$ cat config.mk
export PLATFORM = ihp-sg13g2
export DESIGN_NAME = isr_nest_manager
export DESIGN_NICKNAME = d
export VERILOG_FILES = /design/src/rtl/isr_nest_manager.sv
export SDC_FILE = /design/constraint.sdc
export NUM_CORES = 1
export LEC_CHECK = 0
export ABC_AREA = 1
export BUFFER_PORTS_ARGS = -buffer_cell sg13g2_buf_2
export CAP_MARGIN = 20
export CORE_MARGIN = 20
export CORE_UTILIZATION = 40
export DETAILED_ROUTE_END_ITERATION = 7
export PLACE_DENSITY = 0.62
export SYNTH_ARGS = -nofsm -noshare
export SYNTH_HDL_FRONTEND = slang
export SYNTH_SLANG_ARGS = --single-unit
export TNS_END_PERCENT = 10
$ cat constraint.sdc
create_clock -name CLK -period 1.9 [get_ports CLK]
set_clock_uncertainty 0.1 [all_clocks]
set_input_delay 0 -clock CLK [delete_from_list [all_inputs] [get_ports CLK]]
set_output_delay 0 -clock CLK [all_outputs]
set_load 0.05 [all_outputs]
$ cat src/rtl/isr_nest_manager.sv
// isr_nest_manager
// Nested, priority-preemptive interrupt entry/exit manager. It decides whether
// a pending IRQ may preempt the running context, drives the vector or return
// PC to the core in the same cycle as the strobe, and keeps a LIFO of
// interrupted PCs and active IRQ IDs. Lower IRQ ID means higher priority.
module isr_nest_manager #(
   parameter int unsigned ID_W       = 5,
   parameter int unsigned NEST_DEPTH = 4,
   parameter logic [31:0] ISR_BASE   = 32'h1C000000,
   parameter int unsigned VEC_SHIFT  = 2,
   parameter logic [31:0] RESET_PC   = 32'h1A000000,
   localparam int unsigned LVL_W     = $clog2(NEST_DEPTH + 1)
) (
   input  logic              CLK,
   input  logic              RES,
   input  logic [31:0]       PC_READ,
   input  logic              IRQ_VALID,
   input  logic [ID_W-1:0]   IRQ_ID,
   input  logic              GLOBAL_IE,
   input  logic              ENTER_ISR,
   input  logic              EXIT_ISR,
   output logic              IRQ_TAKE,
   output logic [31:0]       PC_WRITE,
   output logic              IRQ_ACK,
   output logic [ID_W-1:0]   IRQ_ACK_ID,
   output logic [LVL_W-1:0]  NEST_LEVEL,
   output logic [ID_W-1:0]   ACTIVE_ID,
   output logic              NEST_ERR
);

   localparam logic [LVL_W-1:0] DEPTH_L = LVL_W'(NEST_DEPTH);

   // Context stack and control state
   logic [31:0]      r_pc_stk [NEST_DEPTH];
   logic [ID_W-1:0]  r_id_stk [NEST_DEPTH];
   logic [LVL_W-1:0] r_level;
   logic             r_err;

   // Decoded top-of-stack view and entry decision
   logic [31:0]      w_top_pc;
   logic [ID_W-1:0]  w_top_id;
   logic             w_empty;
   logic             w_full;
   logic             w_take;
   logic             w_accept;
   logic [31:0]      w_vec;

   assign w_empty = (r_level == '0);
   assign w_full  = (r_level >= DEPTH_L);
   assign w_vec   = ISR_BASE + (32'(IRQ_ID) << VEC_SHIFT);

   // Select the top-of-stack entry by matching level, so an empty stack
   // naturally yields zero without an out-of-range index
   always_comb begin
      w_top_pc = '0;
      w_top_id = '0;
      for (int i = 0; i < NEST_DEPTH; i++) begin
         if (r_level == LVL_W'(i + 1)) begin
            w_top_pc = r_pc_stk[i];
            w_top_id = r_id_stk[i];
         end
      end
   end

   // Preemption only by a strictly higher priority (lower ID) source;
   // equal IDs never nest on themselves
   assign w_take   = GLOBAL_IE & IRQ_VALID & ~w_full &
                     (w_empty | (IRQ_ID < w_top_id));
   assign w_accept = ENTER_ISR & w_take;

   // Zero-latency PC and acknowledge outputs; an accepted entry wins over
   // everything, otherwise the current return target (or reset PC) is shown
   always_comb begin
      PC_WRITE   = w_empty ? RESET_PC : w_top_pc;
      IRQ_ACK    = 1'b0;
      IRQ_ACK_ID = '0;
      if (w_accept) begin
         PC_WRITE   = w_vec;
         IRQ_ACK    = 1'b1;
         IRQ_ACK_ID = IRQ_ID;
      end
   end

   // Push on accepted entry, pop on a lone exit; illegal strobe combinations
   // (rejected entry, underflowing exit, simultaneous entry+exit) set the
   // sticky error flag, which only reset clears
   always_ff @(posedge CLK) begin
      if (RES) begin
         r_level <= '0;
         r_err   <= 1'b0;
         for (int i = 0; i < NEST_DEPTH; i++) begin
            r_pc_stk[i] <= '0;
            r_id_stk[i] <= '0;
         end
      end else if (ENTER_ISR) begin
         if (w_take) begin
            for (int i = 0; i < NEST_DEPTH; i++) begin
               if (r_level == LVL_W'(i)) begin
                  r_pc_stk[i] <= PC_READ;
                  r_id_stk[i] <= IRQ_ID;
               end
            end
            r_level <= r_level + 1'b1;
         end else begin
            r_err <= 1'b1;
         end
         if (EXIT_ISR) begin
            r_err <= 1'b1;
         end
      end else if (EXIT_ISR) begin
         if (w_empty) begin
            r_err <= 1'b1;
         end else begin
            r_level <= r_level - 1'b1;
         end
      end
   end

   assign IRQ_TAKE   = w_take;
   assign NEST_LEVEL = r_level;
   assign ACTIVE_ID  = w_top_id;
   assign NEST_ERR   = r_err;

endmodule

$ cat ihp-sg13g2_excerpts/config.mk
# Some lines of ihp-sg13g2/config.mk
# A value set with ?= is a default, which the design's own settings replace.
export DONT_USE_CELLS += \
sg13g2_lgcp_1 \
sg13g2_sighold \
sg13g2_slgcp_1 \
sg13g2_dfrbp_2
export CORE_MARGIN ?= 17.5
export PLACE_DENSITY ?= 0.65
export MIN_ROUTING_LAYER    ?= Metal2
export MAX_ROUTING_LAYER    ?= Metal5
$ cat ihp-sg13g2_excerpts/tech.lef
# Some lines of ihp-sg13g2/lef/sg13g2_tech.lef
LAYER Metal2
  TYPE ROUTING ;
  DIRECTION VERTICAL ;
  PITCH 0.48 ;
  WIDTH 0.20 ;
END Metal2
LAYER Metal3
  TYPE ROUTING ;
  DIRECTION HORIZONTAL ;
  PITCH 0.42 ;
  WIDTH 0.20 ;
END Metal3
LAYER Metal4
  TYPE ROUTING ;
  DIRECTION VERTICAL ;
  PITCH 0.48 ;
  WIDTH 0.20 ;
END Metal4
LAYER Metal5
  TYPE ROUTING ;
  DIRECTION HORIZONTAL ;
  PITCH 0.42 ;
  WIDTH 0.20 ;
END Metal5
# Some lines of ihp-sg13g2/lef/sg13g2_stdcell.lef
SITE CoreSite
  CLASS CORE ;
  SIZE 0.48 BY 3.78 ;
END CoreSite
$ cat ihp-sg13g2_excerpts/setRC.tcl
# Some lines of ihp-sg13g2/setRC.tcl
# kohm/um and pF/um, for estimates until the routed wires are extracted.
set_layer_rc -layer Metal2 -resistance 2.53519E-03 -capacitance 1.69121E-04
set_layer_rc -layer Metal3 -resistance 1.54329E-03 -capacitance 1.82832E-04
set_layer_rc -layer Metal4 -resistance 6.31424E-04 -capacitance 1.66454E-04
set_layer_rc -layer Metal5 -resistance 6.84051E-04 -capacitance 8.57431E-05
set_wire_rc -signal -resistance 2.07259E-03 -capacitance 1.73072E-04
set_wire_rc -clock -resistance 2.48603E-03 -capacitance 1.44812E-04
$ cat ihp-sg13g2_excerpts/cells.lib
/* Excerpt of the cell library that the flow read, with its values unchanged. It holds, for a
   selection of cell families, the type with the most total area after synthesis (run 1). Some cells
   of the worst setup path after layout (run 1) are included. Some of that path's arcs have their
   delay table, with only the index points near the path's slews and loads. Where several tables fit
   an arc's edges, the slowest sets its delay; tables that set no delay on this path are left out.
   Everything else is left out. */
/* ihp-sg13g2/lib/sg13g2_stdcell_typ_1p20V_25C.lib */
library (sg13g2_stdcell_typ_1p20V_25C) {
  delay_model : table_lookup;
  capacitive_load_unit (1,pf);
  leakage_power_unit : "1pW";
  time_unit : "1ns";
  voltage_unit : "1V";
  nom_temperature : 25;
  nom_voltage : 1.2;
  operating_conditions (sg13g2_stdcell_typ_1p20V_25C) {
    process : 1;
    temperature : 25;
    voltage : 1.2;
  }
  lu_table_template (TIMING_DELAY_7x7ds1) {
    variable_1 : input_net_transition;
    variable_2 : total_output_net_capacitance;
  }
  cell (sg13g2_a21o_1) {
    area : 12.7008;
    pin (X) {
      direction : "output";
      function : "((A1*A2)+B1)";
      timing () {
        related_pin : "B1";
        timing_sense : positive_unate;
        timing_type : combinational;
        when : "(A1 * !A2)";
        cell_rise (TIMING_DELAY_7x7ds1) {
          index_1 ("0.0186, 0.0966");
          index_2 ("0.001, 0.0234");
          values ( \
            "0.0528939, 0.119182", \
            "0.0869486, 0.154797" \
          );
        }
      }
    }
    pin (A1) {
      direction : "input";
      capacitance : 0.00271758;
    }
    pin (A2) {
      direction : "input";
      capacitance : 0.00280734;
    }
    pin (B1) {
      direction : "input";
      capacitance : 0.00263163;
    }
  }
  cell (sg13g2_a22oi_1) {
    area : 10.8486;
    cell_leakage_power : 138.865;
    pin (Y) {
      direction : "output";
      function : "!((A1*A2)+(B1*B2))";
    }
    pin (A1) {
      direction : "input";
      capacitance : 0.00310361;
    }
    pin (A2) {
      direction : "input";
      capacitance : 0.00309569;
    }
    pin (B1) {
      direction : "input";
      capacitance : 0.00303787;
    }
    pin (B2) {
      direction : "input";
      capacitance : 0.00301539;
    }
  }
  cell (sg13g2_buf_8) {
    area : 23.5872;
    pin (X) {
      direction : "output";
      function : "A";
      timing () {
        related_pin : "A";
        timing_sense : positive_unate;
        timing_type : combinational;
        cell_rise (TIMING_DELAY_7x7ds1) {
          index_1 ("0.0186, 0.0966");
          index_2 ("0.001, 0.1872");
          values ( \
            "0.0558704, 0.128711", \
            "0.0936785, 0.167695" \
          );
        }
      }
    }
    pin (A) {
      direction : "input";
      capacitance : 0.00856578;
    }
  }
  cell (sg13g2_dfrbpq_1) {
    area : 48.9888;
    cell_leakage_power : 510.516;
    pin (Q) {
      direction : "output";
      function : "IQ";
    }
    pin (CLK) {
      direction : "input";
      capacitance : 0.00276968;
    }
    pin (D) {
      direction : "input";
      capacitance : 0.00141962;
    }
    pin (RESET_B) {
      direction : "input";
      capacitance : 0.00508666;
    }
    ff (IQ,IQN) {
      clear : "RESET_B'";
      clocked_on : "CLK";
      next_state : "D";
    }
  }
  cell (sg13g2_dfrbpq_2) {
    area : 50.8032;
    pin (Q) {
      direction : "output";
      function : "IQ";
      timing () {
        related_pin : "CLK";
        timing_sense : non_unate;
        timing_type : rising_edge;
        cell_rise (TIMING_DELAY_7x7ds1) {
          index_1 ("0.0186, 0.0966, 0.174");
          index_2 ("0.001, 0.0468");
          values ( \
            "0.167479, 0.239245", \
            "0.205028, 0.276785", \
            "0.230715, 0.302456" \
          );
        }
      }
    }
    pin (CLK) {
      direction : "input";
      capacitance : 0.00277906;
    }
    pin (D) {
      direction : "input";
      capacitance : 0.00142328;
    }
    pin (RESET_B) {
      direction : "input";
      capacitance : 0.00513072;
    }
    ff (IQ,IQN) {
      clear : "RESET_B'";
      clocked_on : "CLK";
      next_state : "D";
    }
  }
  cell (sg13g2_nand2_2) {
    area : 10.8864;
    pin (Y) {
      direction : "output";
      function : "!(A*B)";
      timing () {
        related_pin : "A";
        timing_sense : negative_unate;
        timing_type : combinational;
        cell_fall (TIMING_DELAY_7x7ds1) {
          index_1 ("0.0186, 0.0966, 0.174, 0.3294");
          index_2 ("0.001, 0.0468, 0.078");
          values ( \
            "0.027759, 0.128487, 0.194985", \
            "0.0486642, 0.169885, 0.237191", \
            "0.0604594, 0.205843, 0.277278", \
            "0.0763355, 0.262417, 0.345925" \
          );
        }
      }
    }
    pin (A) {
      direction : "input";
      capacitance : 0.00559162;
    }
    pin (B) {
      direction : "input";
      capacitance : 0.00571313;
    }
  }
  cell (sg13g2_nand3_1) {
    area : 9.072;
    cell_leakage_power : 87.1848;
    pin (Y) {
      direction : "output";
      function : "!(A*B*C)";
    }
    pin (A) {
      direction : "input";
      capacitance : 0.00287977;
    }
    pin (B) {
      direction : "input";
      capacitance : 0.00300949;
    }
    pin (C) {
      direction : "input";
      capacitance : 0.00297917;
    }
  }
  cell (sg13g2_nor2b_2) {
    area : 12.7008;
    pin (Y) {
      direction : "output";
      function : "!(A+!B_N)";
      timing () {
        related_pin : "A";
        timing_sense : negative_unate;
        timing_type : combinational;
        cell_fall (TIMING_DELAY_7x7ds1) {
          index_1 ("0.0186, 0.0966");
          index_2 ("0.001, 0.0468, 0.078");
          values ( \
            "0.0200522, 0.0762119, 0.112291", \
            "0.0392955, 0.122412, 0.161426" \
          );
        }
      }
    }
    pin (A) {
      direction : "input";
      capacitance : 0.00567165;
    }
    pin (B_N) {
      direction : "input";
      capacitance : 0.00268047;
    }
  }
}
-- Yosys cells after proc, flatten, opt, wreduce, memory -nomap -nowiden
Memory sizes are Yosys's and may differ from the RTL's.
Cells that the tools add are included.
- bits in registers: 4
- bits in writable memories: 148
- input bits: 43
- memories: 2
- memories (name ; depth ; bits a word ; rd ports ; clocked after memory_dff ; wr ports ; RTL line ; text):
    r_pc_stk ; 4 ; 32 ; 4 ; 0 ; 4 ; 34 ; logic [31:0] r_pc_stk [NEST_DEPTH];
    r_id_stk ; 4 ; 5 ; 4 ; 0 ; 4 ; 35 ; logic [ID_W-1:0] r_id_stk [NEST_DEPTH];
- add/subtract/negate cells: 3
- order comparisons: 2
- equality and inequality tests: 7
- muxes and demuxes: 51
- bitwise operators: 14
- reductions and logical operators: 5
- operators by type and width (operator ; number):
    $mux 32 ; 10
    $mux 5 ; 9
    $add 29x7->30 const A ; 1
    $mux 1 ; 28
    $mux 3 ; 4
    $or 1x1->1 ; 9
    $eq 3x2->1 const B ; 2
    $reduce_and 3->1 ; 2
    $lt 5x5->1 ; 1
    $and 1x1->1 ; 4
    $ne 2x2->1 const B ; 2
    $reduce_bool 2->1 ; 2
    $add 3x1->3 const B ; 1
    $eq 3x1->1 const B ; 1
    $eq 3x3->1 const B ; 1
    $ge 3x3->1 const B ; 1
    $logic_not 3->1 ; 1
    $sub 3x1->3 const B ; 1
    $ne 2x1->1 const B ; 1
    $not 1->1 ; 1

-- Depth between registers and ports, before layout
Gate-level depths: netlist (run 1).
- depth after elaboration: 13
- mapped depth: 19

-- Worst setup path before layout (run 1)
OpenSTA, ideal clock, no wires.
- path type: reg-to-output
- from: reg r_level[1] (netlist: NEST_LEVEL[1])
- to: out PC_WRITE[4]
- arrival time: 2.128 ns
- data required time: 1.800 ns
- path slack: -0.328 ns
- cell stages (with the launch flop): 17
- path buffers: 3
- cells stage by stage: dfrbpq_1 -> buf_8 -> nand2_2 -> nor2_2 -> buf_8 -> inv_2 -> nor2b_1 -> nor2_1 -> nand2_1 -> nand2_1 -> nand2_1 -> nand2_2 -> nand2_2 -> nand3_1 -> buf_4 -> nor2b_1 -> a21o_1
- word-level cells in the longest chain between the ends: 10
- elaborated cells on any way between the ends: 22
- classes of those cells: order compare (2); eq/ne (4); mux (10); bitwise (5); reduce/logical (1)
- ends and longest elaborated chain (item ; RTL line ; text):
    start, declared ; 36 ; logic [LVL_W-1:0] r_level;
    start signal, assigned ; 103 ; r_level <= r_level + 1'b1;
    start signal, assigned ; 114 ; r_level <= r_level - 1'b1;
    $eq 3x1->1 ; 58 ; if (r_level == LVL_W'(i + 1)) begin
    $mux 5 (3 in series) ; 58 ;
    $mux 5 * ; 58 ;
    via ACTIVE_ID[1] ; 27 ; output logic [ID_W-1:0] ACTIVE_ID,
    $lt 5x5->1 * ; 68 ; (w_empty | (IRQ_ID < w_top_id));
    $or 1x1->1 * ; 68 ;
    $and 1x1->1 * ; 67 ; assign w_take = GLOBAL_IE & IRQ_VALID & ~w_full &
    $and 1x1->1 * ; 69 ; assign w_accept = ENTER_ISR & w_take;
    $mux 32 * ; 77 ; if (w_accept) begin
    end, declared ; 23 ; output logic [31:0] PC_WRITE,
The timed path passes the listed nets; every way through them passes the cells marked *.

-- Worst setup path after layout (run 1)
- from: reg r_level[0] (netlist: NEST_LEVEL[0])
- to: out PC_WRITE[5]
- word-level cells in the longest chain between the ends: 10
- elaborated cells on any way between the ends: 22
- classes of those cells: order compare (2); eq/ne (4); mux (10); bitwise (5); reduce/logical (1)
- ends and longest elaborated chain (item ; RTL line):
    $eq 3x1->1 ; 58
    $mux 5 (4 in series) ; 58
    $lt 5x5->1 ; 68
    $or 1x1->1 ; 68
    $and 1x1->1 ; 67
    $and 1x1->1 ; 69
    $mux 32 * ; 77
Mark *: on every way between the ends. The rest lies on a longest branch, timed or not.

-- Cells and area after synthesis (run 1), for the excerpt's cell types
- cells by type (library cell ; number ; area (um2)):
    dfrbpq_1 ; 152 ; 7446.3
    nand3_1 ; 311 ; 2821.4
    a22oi_1 ; 63 ; 683.5
    buf_8 ; 11 ; 259.5
    a21o_1 ; 5 ; 63.5
    nand2_2 ; 5 ; 54.4
    nor2b_2 ; 1 ; 12.7
    other types (19) ; 372 ; 2930.3
    total ; 920 ; 14271.5

-- Worst setup path after layout (run 1), arc by arc
Extracted parasitics: loads include the wires, and delays are computed at the effective capacitance, not at the whole load.
- path type: reg-to-output
- clock arrival at the launching flip-flop: 0.3706 ns
- arcs (library cell ; timing arc ; transitions ; wire delay to the input (ns) ; input transition (ns) ; fanout ; load (pF) ; arc delay (ns)):
    dfrbpq_2 ; CLK->Q ; rise->rise ; 0.0000 ; 0.0277 ; 8 ; 0.0392 ; 0.2311
    nand2_2 ; A->Y ; rise->fall ; 0.0008 ; 0.0896 ; 4 ; 0.0214 ; 0.0998
    nor2_2 ; B->Y ; fall->rise ; 0.0001 ; 0.0828 ; 5 ; 0.0320 ; 0.1528
    nand2_2 ; A->Y ; rise->fall ; 0.0003 ; 0.1489 ; 1 ; 0.0063 ; 0.0724
    nand2_1 ; A->Y ; fall->rise ; 0.0001 ; 0.0520 ; 1 ; 0.0101 ; 0.0614
    nor2_2 ; A->Y ; rise->fall ; 0.0002 ; 0.0581 ; 2 ; 0.0071 ; 0.0460
    nor2b_1 ; A->Y ; fall->rise ; 0.0000 ; 0.0291 ; 1 ; 0.0068 ; 0.0731
    nor2_2 ; A->Y ; rise->fall ; 0.0000 ; 0.0733 ; 1 ; 0.0071 ; 0.0518
    nor2_2 ; B->Y ; fall->rise ; 0.0001 ; 0.0320 ; 1 ; 0.0090 ; 0.0596
    nor2b_2 ; A->Y ; rise->fall ; 0.0001 ; 0.0553 ; 1 ; 0.0100 ; 0.0425
    nand2_2 ; B->Y ; fall->rise ; 0.0002 ; 0.0328 ; 2 ; 0.0103 ; 0.0430
    nand3_1 ; A->Y ; rise->fall ; 0.0001 ; 0.0356 ; 1 ; 0.0042 ; 0.0692
    buf_4 ; A->X ; fall->fall ; 0.0000 ; 0.0682 ; 3 ; 0.0484 ; 0.1192
    buf_16 ; A->X ; fall->fall ; 0.0004 ; 0.0513 ; 7 ; 0.0540 ; 0.0878
    buf_16 ; A->X ; fall->fall ; 0.0013 ; 0.0265 ; 7 ; 0.0357 ; 0.0730
    nor2_2 ; B->Y ; fall->rise ; 0.0000 ; 0.0226 ; 2 ; 0.0142 ; 0.0725
    a21o_1 ; B1->X ; rise->rise ; 0.0002 ; 0.0746 ; 1 ; 0.0124 ; 0.1116
    buf_8 ; A->X ; rise->rise ; 0.0001 ; 0.0631 ; 1 ; 0.0550 ; 0.0983
- arrival time: 1.9410 ns
- data required time: 1.8000 ns
- path slack: -0.1410 ns

==> metrics.cfg, run 1 <==
[outcome]
status = finished, violations left
violations = max-fanout violations, negative setup slack

[routing]
wl_metal3_um = 16910
drt_iter0_markers = 453
via_per_inst = 5.840
wl_metal2_um = 18170
wire_per_inst_um = 26.87
drt-pass1-iter-count = 5
via_count = 7861
ant_nets = 0
wl_um = 36170
drc = 0
top_layer_used = Metal4
wl_metal4_um = 1090

[timing]
fin_crit_sh_pct = 107.4
worst_pin_slew_ps = 241.8
final-setup-viol-count = 133
fin_crit_ps = 2041
hold_violations = 0
fin_tns_setup_ps = -7756
fin_ws_ps = -141.0
drv_slew = 0
hold-worst-slack_ps = 43.67
rsz0062_at_grt = true
maxSlewHeadroom_pct = 90.36
fanout_violations = 1
timing.fmax_ghz = 0.4900

[cts]
numCtsBuffers = 49
cts_max_level = 5
numClockSinks = 152
clk_latency_ps = 370
cts.clk_slew.worst_paths_ps = 30
clk_path_buf_depth = 3
cts_root_buffer = buf_8
cts_tree = built

[floorplan]
die_height_um = 228.9
num_rows = 49
initial_core_util_pct = 40.85
die_w_um = 228.9
ios = 91
dieArea_um2 = 52400
n_tap_cell = 0
core-area_um2 = 34940

[place]
io_buffers = 90
dpl_worst_slack_ps = -71.13
hpwl_um = 26040
place_congestion = 0.5092

[yosys]
post-synth-top-count-cell = nand3_1
synthFlopType = dfrbpq_1
yosysWarnings = 1
synthesis.area_um2 = 14270
ys_seq_area_share_pct = 52.18
syn_inst = 920
yosysUniqueCellTypes = 26
ys_top_cells_by_count = nand3_1 (311), nand2_1 (182), dfrbpq_1 (152)
yosys-top-cells-area = dfrbpq_1 (52%), nand3_1 (20%), nand2_1 (9.3%)
yosys.area.top_type = dfrbpq_1
ys_ff_latch = 152
avgSynthCellArea_um2 = 15.52
synth_top_area_share_pct = 52.18

[global_route]
grt_pass1_wl_um = 54960
grt_pass1_vias = 7970
antenna_found_initial = 0
grt_remaining_overflow = 0
grt_max_degree = 17
gr-usage-all-layers_pct = 9.140

[worst_setup_path]
worstPathRequired_ps = 1800
cpPeakStageDelay_ps = 230
start_kind = flip-flop
r2r_start = NEST_LEVEL[0]
worstPathCellList = nand2_2 > nor2_2 > nand2_2 > nand2_1 > nor2_2 > nor2b_1 > nor2_2 > nor2_2 > nor2b_2 > nand2_2 > nand3_1 > buf_4 > buf_16 > buf_16 > nor2_2 > a21o_1 > buf_8
crit_fanout = 8
worstSetupPathType = flip-flop to output pin
slowest_stage = dfrbpq_2
cp.arrival_ps = 1940
critPathMostFrequentCell = nor2_2
end_kind = output pin
critPathLaunch = NEST_LEVEL[0]

[worst_hold_path]
worstHoldStart = RES
hold_class = input port to flip-flop

[final_layout]
antenna_cells = 0
layout-drive-gt1-share_pct = 21.25
area_delta_synth_final_pct = 42.71
fin_nets = 1383

[pwr]
p_leak_nw = 1063
power_density_nw_per_um2 = 440.2
max-vdd-ir-drop_v = 0.007533

[flow_run]
maxCapViolations = 0

-- state kept, by name, indices dropped and copies added, names as in the netlist --
register / cells
NEST_ERR: 1
NEST_LEVEL: 3
r_id_stk: 20
r_pc_stk: 128
-- routing by layer --
layer	track usage, %	vias to the layer above
Metal1	-	4014
Metal2	21.58	3628
Metal3	15.48	219
Metal4	0.1264	0
Metal5	0	-
-- worst max-delay path: cells and delay by family (launching register included) --
kind / cells / cell delay [ps]
compound gates: 1 / 110
flops: 1 / 230
buf+inv: 4 / 380
simple gates: 12 / 830
-- cells in the final DEF (no fill, tap or decap) --
cell             n
a21o_1           5
a21oi_1          6
a21oi_2         23
a221oi_1         2
a22oi_1         63
and3_1           1
buf_1          103
buf_16          25
buf_2           79
buf_4           26
buf_8           83
dfrbpq_1       149
dfrbpq_2         3
dlygate4sd3_1   42
inv_1           24
inv_16           1
inv_2            3
inv_4            2
nand2_1        174
nand2_2         13
nand3_1        311
nand4_1          5
nor2_1          11
nor2_2          19
nor2b_1          7
nor2b_2          7
nor3_1           2
nor3_2           2
o21ai_1          1
tiehi          152
xnor2_1          2
-- final cells by class --
cell class,instances,area (um^2)
Fill cell,1887,14570
Sequential cell,152,7452
Multi-Input combinational cell,654,5988
Timing Repair Buffer,309,4115
Clock buffer,49,1504
Tie cell,152,1103
Inverter,22,165.1
Clock inverter,8,43.55
-- worst paths after layout --
path              slack [ps]  cells after the start              to
hold reg to reg          200                      2  r_pc_stk[3][1]
setup / recovery        -140                     17     PC_WRITE[5]
setup reg to reg        -110                     18  r_pc_stk[1][5]
hold / removal            40                      3   NEST_LEVEL[0]
-- report_power, final --
part           total (W)  internal (W)  switching, W
Clock            0.00364       0.00251       0.00113
Combinational   0.000868      0.000346      0.000522
Sequential       0.00446       0.00442     0.0000312
Total            0.00897       0.00728       0.00169
-- cell families after synthesis --
group / share of synthesized area (%)
and+or+nand+nor: 32.75
DFF: 52.18
buffers and inverters: 7.476
AOI/OAI and AO/OA: 7.344
xor gates and xnor gates: 0.2034
other: 0.05085
-- per-stage QoR --
step	instance area [um^2]	instances	utilization, %	power, W
final	20370	1346	58.30	0.008966
after global routing	20370	1346	58.30	0.009208
after CTS	19920	1331	57.01	0.008913
after detailed placement	16850	1210	48.24	0.005151
after global placement	16850	1210	48.24	0.005151
after floorplan	15490	1071	-	0.004894
-- what timing repair did --
| action | in CTS | in global routing |
|---|---|---|
| hold buffers | 42 | 0 |
| hold endpoints to repair | 152 | 0 |
| gates resized for setup | 109 | 41 |
| endpoints found under the setup margin | 80 | 191 |
| setup buffers | 22 | 15 |
| pin swaps | 13 | 20 |
Note: power is estimated with default switching activity, not from simulation.
==> run 2: changes to the inputs <==
--- a/config.mk
+++ b/config.mk
@@ -12,6 +12,7 @@
 export CORE_UTILIZATION = 40
 export DETAILED_ROUTE_END_ITERATION = 7
 export PLACE_DENSITY = 0.62
+export RECOVER_POWER = 50
 export SYNTH_ARGS = -nofsm -noshare
 export SYNTH_HDL_FRONTEND = slang
 export SYNTH_SLANG_ARGS = --single-unit
==> run 2 against run 1 <==
Utilization hardly changed. Non-clock buffer count stayed put. First-iteration DRC count is 5.1% lower. Total power hardly changed. Critical endpoint unchanged. Via count is 0.31% lower. The run still ends with max-fanout violations, negative setup slack unresolved. Global-route usage stayed put. Setup slack worse by 8.4 ps. Largest power group unchanged. Critical path depth stayed put. Die area stayed put. Fmax is 0.41% lower. Wire length hardly changed.
==> metrics.cfg, run 2 (synthesis results as in run 1) <==
[worst_hold_path]
hold_class = input port to flip-flop  ; unchanged
whs_path_depth = 3  ; unchanged

[routing]
drt_iter0_markers = 430  ; was 453
via_per_inst = 5.822  ; was 5.840
wl_um = 36160  ; was 36170 um
drt-pass1-iter-count = 4  ; was 5
via_count = 7837  ; was 7861
top_layer_used = Metal4  ; unchanged
wl_metal3_um = 16880  ; was 16910 um
drc = 0  ; unchanged
ant_nets = 0  ; unchanged
wire_per_inst_um = 26.86  ; was 26.87 um
wl_metal4_um = 944  ; was 1090 um
wl_metal2_um = 18340  ; was 18170 um

[floorplan]
ios = 91  ; unchanged
n_tap_cell = 0  ; unchanged
die_w_um = 228.9  ; unchanged
core-area_um2 = 34940  ; unchanged
die_height_um = 228.9  ; unchanged
dieArea_um2 = 52400  ; unchanged
num_rows = 49  ; unchanged
initial_core_util_pct = 40.85  ; unchanged

[place]
place_inst = 1210  ; unchanged
postPlaceCellArea_um2 = 16850  ; unchanged
io_buffers = 90  ; unchanged
place_congestion = 0.5092  ; unchanged
hpwl_um = 26040  ; unchanged

[timing]
drv_slew = 0  ; unchanged
fanout_violations = 1  ; unchanged
worst_pin_slew_ps = 244.6  ; was 241.8 ps
fin_crit_ps = 2049  ; was 2041 ps
hold_violations = 0  ; unchanged
fin_ws_ps = -149.3  ; was -141.0 ps
maxSlewHeadroom_pct = 90.24  ; was 90.36%
rsz0062_at_grt = true  ; unchanged
fin_crit_sh_pct = 107.9  ; was 107.4%
timing.fmax_ghz = 0.4880  ; was 0.4900 GHz
final-setup-viol-count = 132  ; was 133
fin_tns_setup_ps = -7751  ; was -7756 ps

[cts]
clk_path_buf_depth = 3  ; unchanged
clk_latency_ps = 370  ; about the same
numCtsBuffers = 49  ; unchanged
cts_tree = built  ; unchanged
numClockSinks = 152  ; unchanged
cts_root_buffer = buf_8  ; unchanged
cts.clk_slew.worst_paths_ps = 30  ; about the same
cts_max_level = 5  ; unchanged

[worst_setup_path]
crit_fanout = 7  ; was 8
cp.arrival_ps = 1950  ; was 1940 ps
start_kind = flip-flop  ; unchanged
worstPathRequired_ps = 1800  ; about the same
worstRegToRegCells = 18  ; unchanged
worstSetupPathType = flip-flop to output pin  ; unchanged
end_kind = output pin  ; unchanged

[final_layout]
antenna_cells = 0  ; unchanged
fin_nets = 1383  ; unchanged
regMostFlops = r_pc_stk  ; unchanged
final_common_cell = nand3_1  ; unchanged
layout-drive-gt1-share_pct = 20.95  ; was 21.25%
stdcell_area_um2 = 20360  ; was 20370 um^2
final_cell_mix = nand3_1 (311), nand2_1 (174), tiehi (152)  ; unchanged
largest_reg_flops = 128  ; unchanged
area_delta_synth_final_pct = 42.66  ; was 42.71%
layoutNonFillerInstCount = 1346  ; unchanged

[global_route]
antenna_found_initial = 0  ; unchanged
grt_pass1_wl_um = 54960  ; unchanged
grt_pass1_vias = 7970  ; unchanged
grt_max_degree = 17  ; unchanged
gr-usage-all-layers_pct = 9.140  ; unchanged
grt_remaining_overflow = 0  ; unchanged

[pwr]
sw_frac_of_total_pct = 18.78  ; was 18.82%
share_comb_of_total_power_pct = 9.7  ; about the same
clock_power_share_pct = 40.6  ; about the same
power_density_nw_per_um2 = 440.0  ; was 440.2 nW/um^2
p_sw_w = 0.001682  ; was 0.001687 W
p_seq_share_pct = 49.7  ; about the same
p_leak_nw = 1064  ; was 1063 nW
p_int_w = 0.007275  ; was 0.007278 W
max-vdd-ir-drop_v = 0.007535  ; was 0.007533 V

[outcome]
violations = max-fanout violations, negative setup slack  ; unchanged
status = finished, violations left  ; unchanged

[flow_run]
maxCapViolations = 0  ; unchanged

-- run 2: changes by cell type in the layout (fill, tap and decap cells not counted) --
cell   delta
buf_1     +4
buf_2     -4
-- run 2: path summary, 6_finish.rpt --
kind,slack (ps),end,start
setup / recovery,-150,PC_WRITE[5],NEST_LEVEL[1]
hold / removal,50,NEST_LEVEL[0],RES
setup reg to reg,-110,r_pc_stk[1][5],NEST_LEVEL[1]
hold reg to reg,200,r_pc_stk[3][1],r_pc_stk[3][1]
-- run 2: routing by layer --
| metal | GRT usage [%] | up-vias |
|---|---|---|
| Metal5 | 0 | - |
| Metal4 | 0.1264 | 0 |
| Metal3 | 15.48 | 194 |
| Metal2 | 21.58 | 3629 |
| Metal1 | - | 4014 |
-- run 2: stage by stage --
| stage | power, W | hold WS, ps | worst slack, ps | util, % |
|---|---|---|---|---|
| global placement | 0.005151 | 47.43 | -79.41 | 48.24 |
| finish | 0.008959 | 50.04 | -149.3 | 58.28 |
| global route | 0.009206 | 19.41 | -302.7 | 58.28 |
| detailed placement | 0.005151 | 53.88 | -71.13 | 48.24 |
| CTS | 0.008913 | 18.90 | -106.8 | 57.01 |
| floorplan | 0.004894 | -47.32 | 4.441 | - |
-- run 2: timing repair --
item                       CTS  global route
setup endpoints to repair   80           191
hold buffers                42             0
gates resized for setup    109            41
setup buffers               22            15
hold endpoints to repair   152             0
pin swaps                   13            20
-- run 2: worst max-delay path, stage by stage (launching register included) --
cell	delay [ps]
dfrbpq_2	230
nand2_2	100
nor2_2	150
nand2_2	70
nand2_1	60
nor2_2	50
nor2b_1	70
nor2_2	50
nor2_2	60
nor2b_2	40
nand2_2	40
nand3_1	70
buf_4	120
buf_16	90
buf_16	70
nor2_2	80
a21o_1	110
buf_8	100
-- run 2: cell type report --
cell class                      count  area [um^2]
Fill cell                        1887        14580
Sequential cell                   152         7452
Multi-Input combinational cell    654         5988
Timing Repair Buffer              309         4108
Clock buffer                       49         1504
Tie cell                          152         1103
Inverter                           22        165.1
Clock inverter                      8        43.55
-- run 2: power groups by stage --
stage	Combinational, W	Clock [W]	Sequential [W]
after floorplan	0.000399	0	0.00449
after global placement	0.000658	0	0.00449
after detailed placement	0.000657	0	0.00449
after CTS	0.000796	0.00366	0.00445
after global routing	0.000930	0.00382	0.00446
final	0.000866	0.00364	0.00446
==> run 3: changes to the inputs <==
--- a/config.mk
+++ b/config.mk
@@ -6,13 +6,14 @@
 export NUM_CORES = 1
 export LEC_CHECK = 0
 export ABC_AREA = 1
-export BUFFER_PORTS_ARGS = -buffer_cell sg13g2_buf_2
 export CAP_MARGIN = 20
+export CORE_ASPECT_RATIO = 0.8
 export CORE_MARGIN = 20
 export CORE_UTILIZATION = 40
 export DETAILED_ROUTE_END_ITERATION = 7
-export PLACE_DENSITY = 0.62
-export RECOVER_POWER = 50
+export DONT_BUFFER_PORTS = 1
+export PLACE_DENSITY = 0.59
+export RECOVER_POWER = 25
 export SYNTH_ARGS = -nofsm -noshare
 export SYNTH_HDL_FRONTEND = slang
 export SYNTH_SLANG_ARGS = --single-unit
==> run 3 against run 2 <==
Largest cell class unchanged. Count of clock-buffer cells in the layout unchanged. Utilization is 0.53 points lower. Register-to-register slack improved by 50 ps. Combinational power shrank 7.0%. Critical endpoint is now PC_WRITE[3]. Clock power barely moved. Highest routed layer unchanged. Critical path type unchanged. Die area grew 0.18%. The flow finishes with violations (negative hold slack, max-fanout violations, negative setup slack).
==> metrics.cfg, run 3 (synthesis results as in run 1) <==
[cts]
clk_latency_ps = 370  ; about the same
ctsHoldBuffers = 44  ; was 42
numClockSinks = 152  ; unchanged
cts_tree = built  ; unchanged
clk_path_buf_depth = 3  ; unchanged
cts_max_level = 5  ; unchanged
cts_root_buffer = buf_8  ; unchanged
cts.clk_slew.worst_paths_ps = 30  ; about the same
numCtsBuffers = 49  ; unchanged

[worst_setup_path]
worstPathRequired_ps = 1800  ; about the same
start_kind = flip-flop  ; unchanged
worstSetupPathType = flip-flop to output pin  ; unchanged
crit_fanout = 8  ; was 7
cp_top_family = simple AND/OR/NAND/NOR gates  ; unchanged
end_kind = output pin  ; unchanged
worstPathCellList = nor2_2 > buf_2 > nand3_1 > nand2_2 > nor2_2 > nor2b_1 > nor2_1 > nor2_2 > nor2b_2 > nand2_2 > nand3_1 > buf_2 > buf_1 > nor2_2 > a21o_1 > buf_8  ; was nand2_2 > nor2_2 > nand2_2 > nand2_1 > nor2_2 > nor2b_1 > nor2_2 > nor2_2 > nor2b_2 > nand2_2 > nand3_1 > buf_4 > buf_16 > buf_16 > nor2_2 > a21o_1 > buf_8
slowest_stage = dfrbpq_2  ; unchanged
cp.arrival_ps = 1910  ; was 1950 ps
critPathMostFrequentCell = nor2_2  ; unchanged
crit_buf_inv = 4  ; unchanged
cpPeakStageDelay_ps = 240  ; was 230 ps

[pwr]
clock_power_share_pct = 40.8  ; was 40.6%
max-vdd-ir-drop_v = 0.01076  ; was 0.007535 V
p_seq_share_pct = 50.1  ; was 49.7%
share_comb_of_total_power_pct = 9.0  ; was 9.7%
p_sw_w = 0.001662  ; was 0.001682 W
p_leak_nw = 1047  ; was 1064 nW
sw_frac_of_total_pct = 18.68  ; was 18.78%
power_density_nw_per_um2 = 449.9  ; was 440.0 nW/um^2
finalPower_w = 0.008899  ; was 0.008959 W
p_int_w = 0.007236  ; was 0.007275 W

[worst_hold_path]
hold_class = input port to flip-flop  ; unchanged

[routing]
drt-pass1-iter-count = 4  ; unchanged
drc = 0  ; unchanged
ant_nets = 0  ; unchanged
via_per_inst = 5.770  ; was 5.822
via_count = 7501  ; was 7837
drt_iter0_markers = 308  ; was 430
wire_per_inst_um = 26.86  ; about the same
wl_um = 34910  ; was 36160 um

[timing]
fanout_violations = 1  ; unchanged
worst_pin_slew_ps = 281.8  ; was 244.6 ps
fin_crit_sh_pct = 105.8  ; was 107.9%
timing.fmax_ghz = 0.4974  ; was 0.4880 GHz
fin_crit_ps = 2010  ; was 2049 ps
final-setup-viol-count = 104  ; was 132
hold-worst-slack_ps = -122.5  ; was 50.04 ps
hold_violations = 51  ; was 0
rsz0062_at_grt = true  ; unchanged
fin_ws_ps = -110.3  ; was -149.3 ps
drv_slew = 0  ; unchanged
maxSlewHeadroom_pct = 88.76  ; was 90.24%
fin_tns_setup_ps = -3858  ; was -7751 ps

[outcome]
status = finished, violations left  ; unchanged
violations = negative hold slack, max-fanout violations, negative setup slack  ; was max-fanout violations, negative setup slack

[place]
postPlaceCellArea_um2 = 16770  ; was 16850 um^2
io_buffers = 0  ; was 90
place_congestion = 0.4998  ; was 0.5092
hpwl_um = 25690  ; was 26040 um

[global_route]
antenna_found_initial = 0  ; unchanged
grt_max_degree = 17  ; unchanged
grt_pass1_vias = 7792  ; was 7970
gr-usage-all-layers_pct = 8.735  ; was 9.140%
grt_remaining_overflow = 0  ; unchanged
grt_pass1_wl_um = 53250  ; was 54960 um

[floorplan]
num_rows = 43  ; was 49
ios = 91  ; unchanged
initial_core_util_pct = 41.68  ; was 40.85%
die_height_um = 209.0  ; was 228.9 um
die_w_um = 251.2  ; was 228.9 um
dieArea_um2 = 52490  ; was 52400 um^2
n_tap_cell = 0  ; unchanged
core-area_um2 = 34250  ; was 34940 um^2

[final_layout]
regMostFlops = r_pc_stk  ; unchanged
final_common_cell = nand3_1  ; unchanged
largest_reg_flops = 128  ; unchanged
antenna_cells = 0  ; unchanged
layout-drive-gt1-share_pct = 17.77  ; was 20.95%
stdcell_area_um2 = 19780  ; was 20360 um^2
fin_nets = 1337  ; was 1383
area_delta_synth_final_pct = 38.57  ; was 42.66%
final_cell_mix = nand3_1 (311), nand2_1 (171), tiehi (152)  ; was nand3_1 (311), nand2_1 (174), tiehi (152)

[flow_run]
maxCapViolations = 0  ; unchanged

-- run 3: cell types whose count changed in the layout (fill, tap and decap cells not counted), sizes merged --
cell / before / now
dlygate4sd3: 42 / 44
buf: 316 / 268
-- run 3: worst paths after layout --
path / startpoint / to / slack [ps] / cells after the start
max: NEST_LEVEL[0] / PC_WRITE[3] / -110 / 16
max reg2reg: NEST_LEVEL[0] / NEST_LEVEL[1] / -60 / 12
min reg2reg: r_id_stk[1][1] / r_id_stk[1][1] / 200 / 2
min: ENTER_ISR / r_pc_stk[3][2] / -120 / 4
-- run 3: worst min-delay path: stages --
cell	delay, ps
nand4_1	30
buf_4	120
nand3_1	80
nand2_1	50
-- run 3: through the flow --
stage	utilization, %	hold WS, ps	setup WS, ps	cells
after floorplan	-	-47.32	4.441	1071
after global placement	48.96	-43.61	-18.12	1174
after detailed placement	48.96	-42.37	-44.63	1174
after CTS	56.61	-134.0	-111.7	1284
after global routing	57.75	-122.8	-225.7	1300
final	57.75	-122.5	-110.3	1300
-- run 3: repair_timing --
item	in CTS	in global routing
endpoints found under the setup margin	103	191
hold endpoints to repair	152	44
pin swaps	7	16
gates resized for setup	53	41
setup buffers	9	16
-- run 3: layout make-up --
type	instances	area (um^2)
clock buffers	49	1504
clock inverters	8	43.55
fillers	1848	14470
inverters	22	145.2
multi-input cells	654	5986
flip-flops and latches	152	7452
tie cells	152	1103
repair buffers	263	3545
-- run 3: metal layers --
layer / GRT usage, % / vias to the layer above / wire length, um
Metal1: - / 3925 / -
Metal2: 19.73 / 3468 / 17810
Metal3: 15.53 / 108 / 16640
Metal4: 0 / 0 / 464
Metal5: 0 / - / 0
-- run 3: power by group through the flow --
| stage | logic, W | registers (W) | clock network (W) |
|---|---|---|---|
| floorplan | 0.000399 | 0.00449 | 0 |
| global placement | 0.000629 | 0.00449 | 0 |
| detailed placement | 0.000628 | 0.00450 | 0 |
| CTS | 0.000763 | 0.00446 | 0.00366 |
| global route | 0.000867 | 0.00446 | 0.00383 |
| finish | 0.000805 | 0.00446 | 0.00363 |
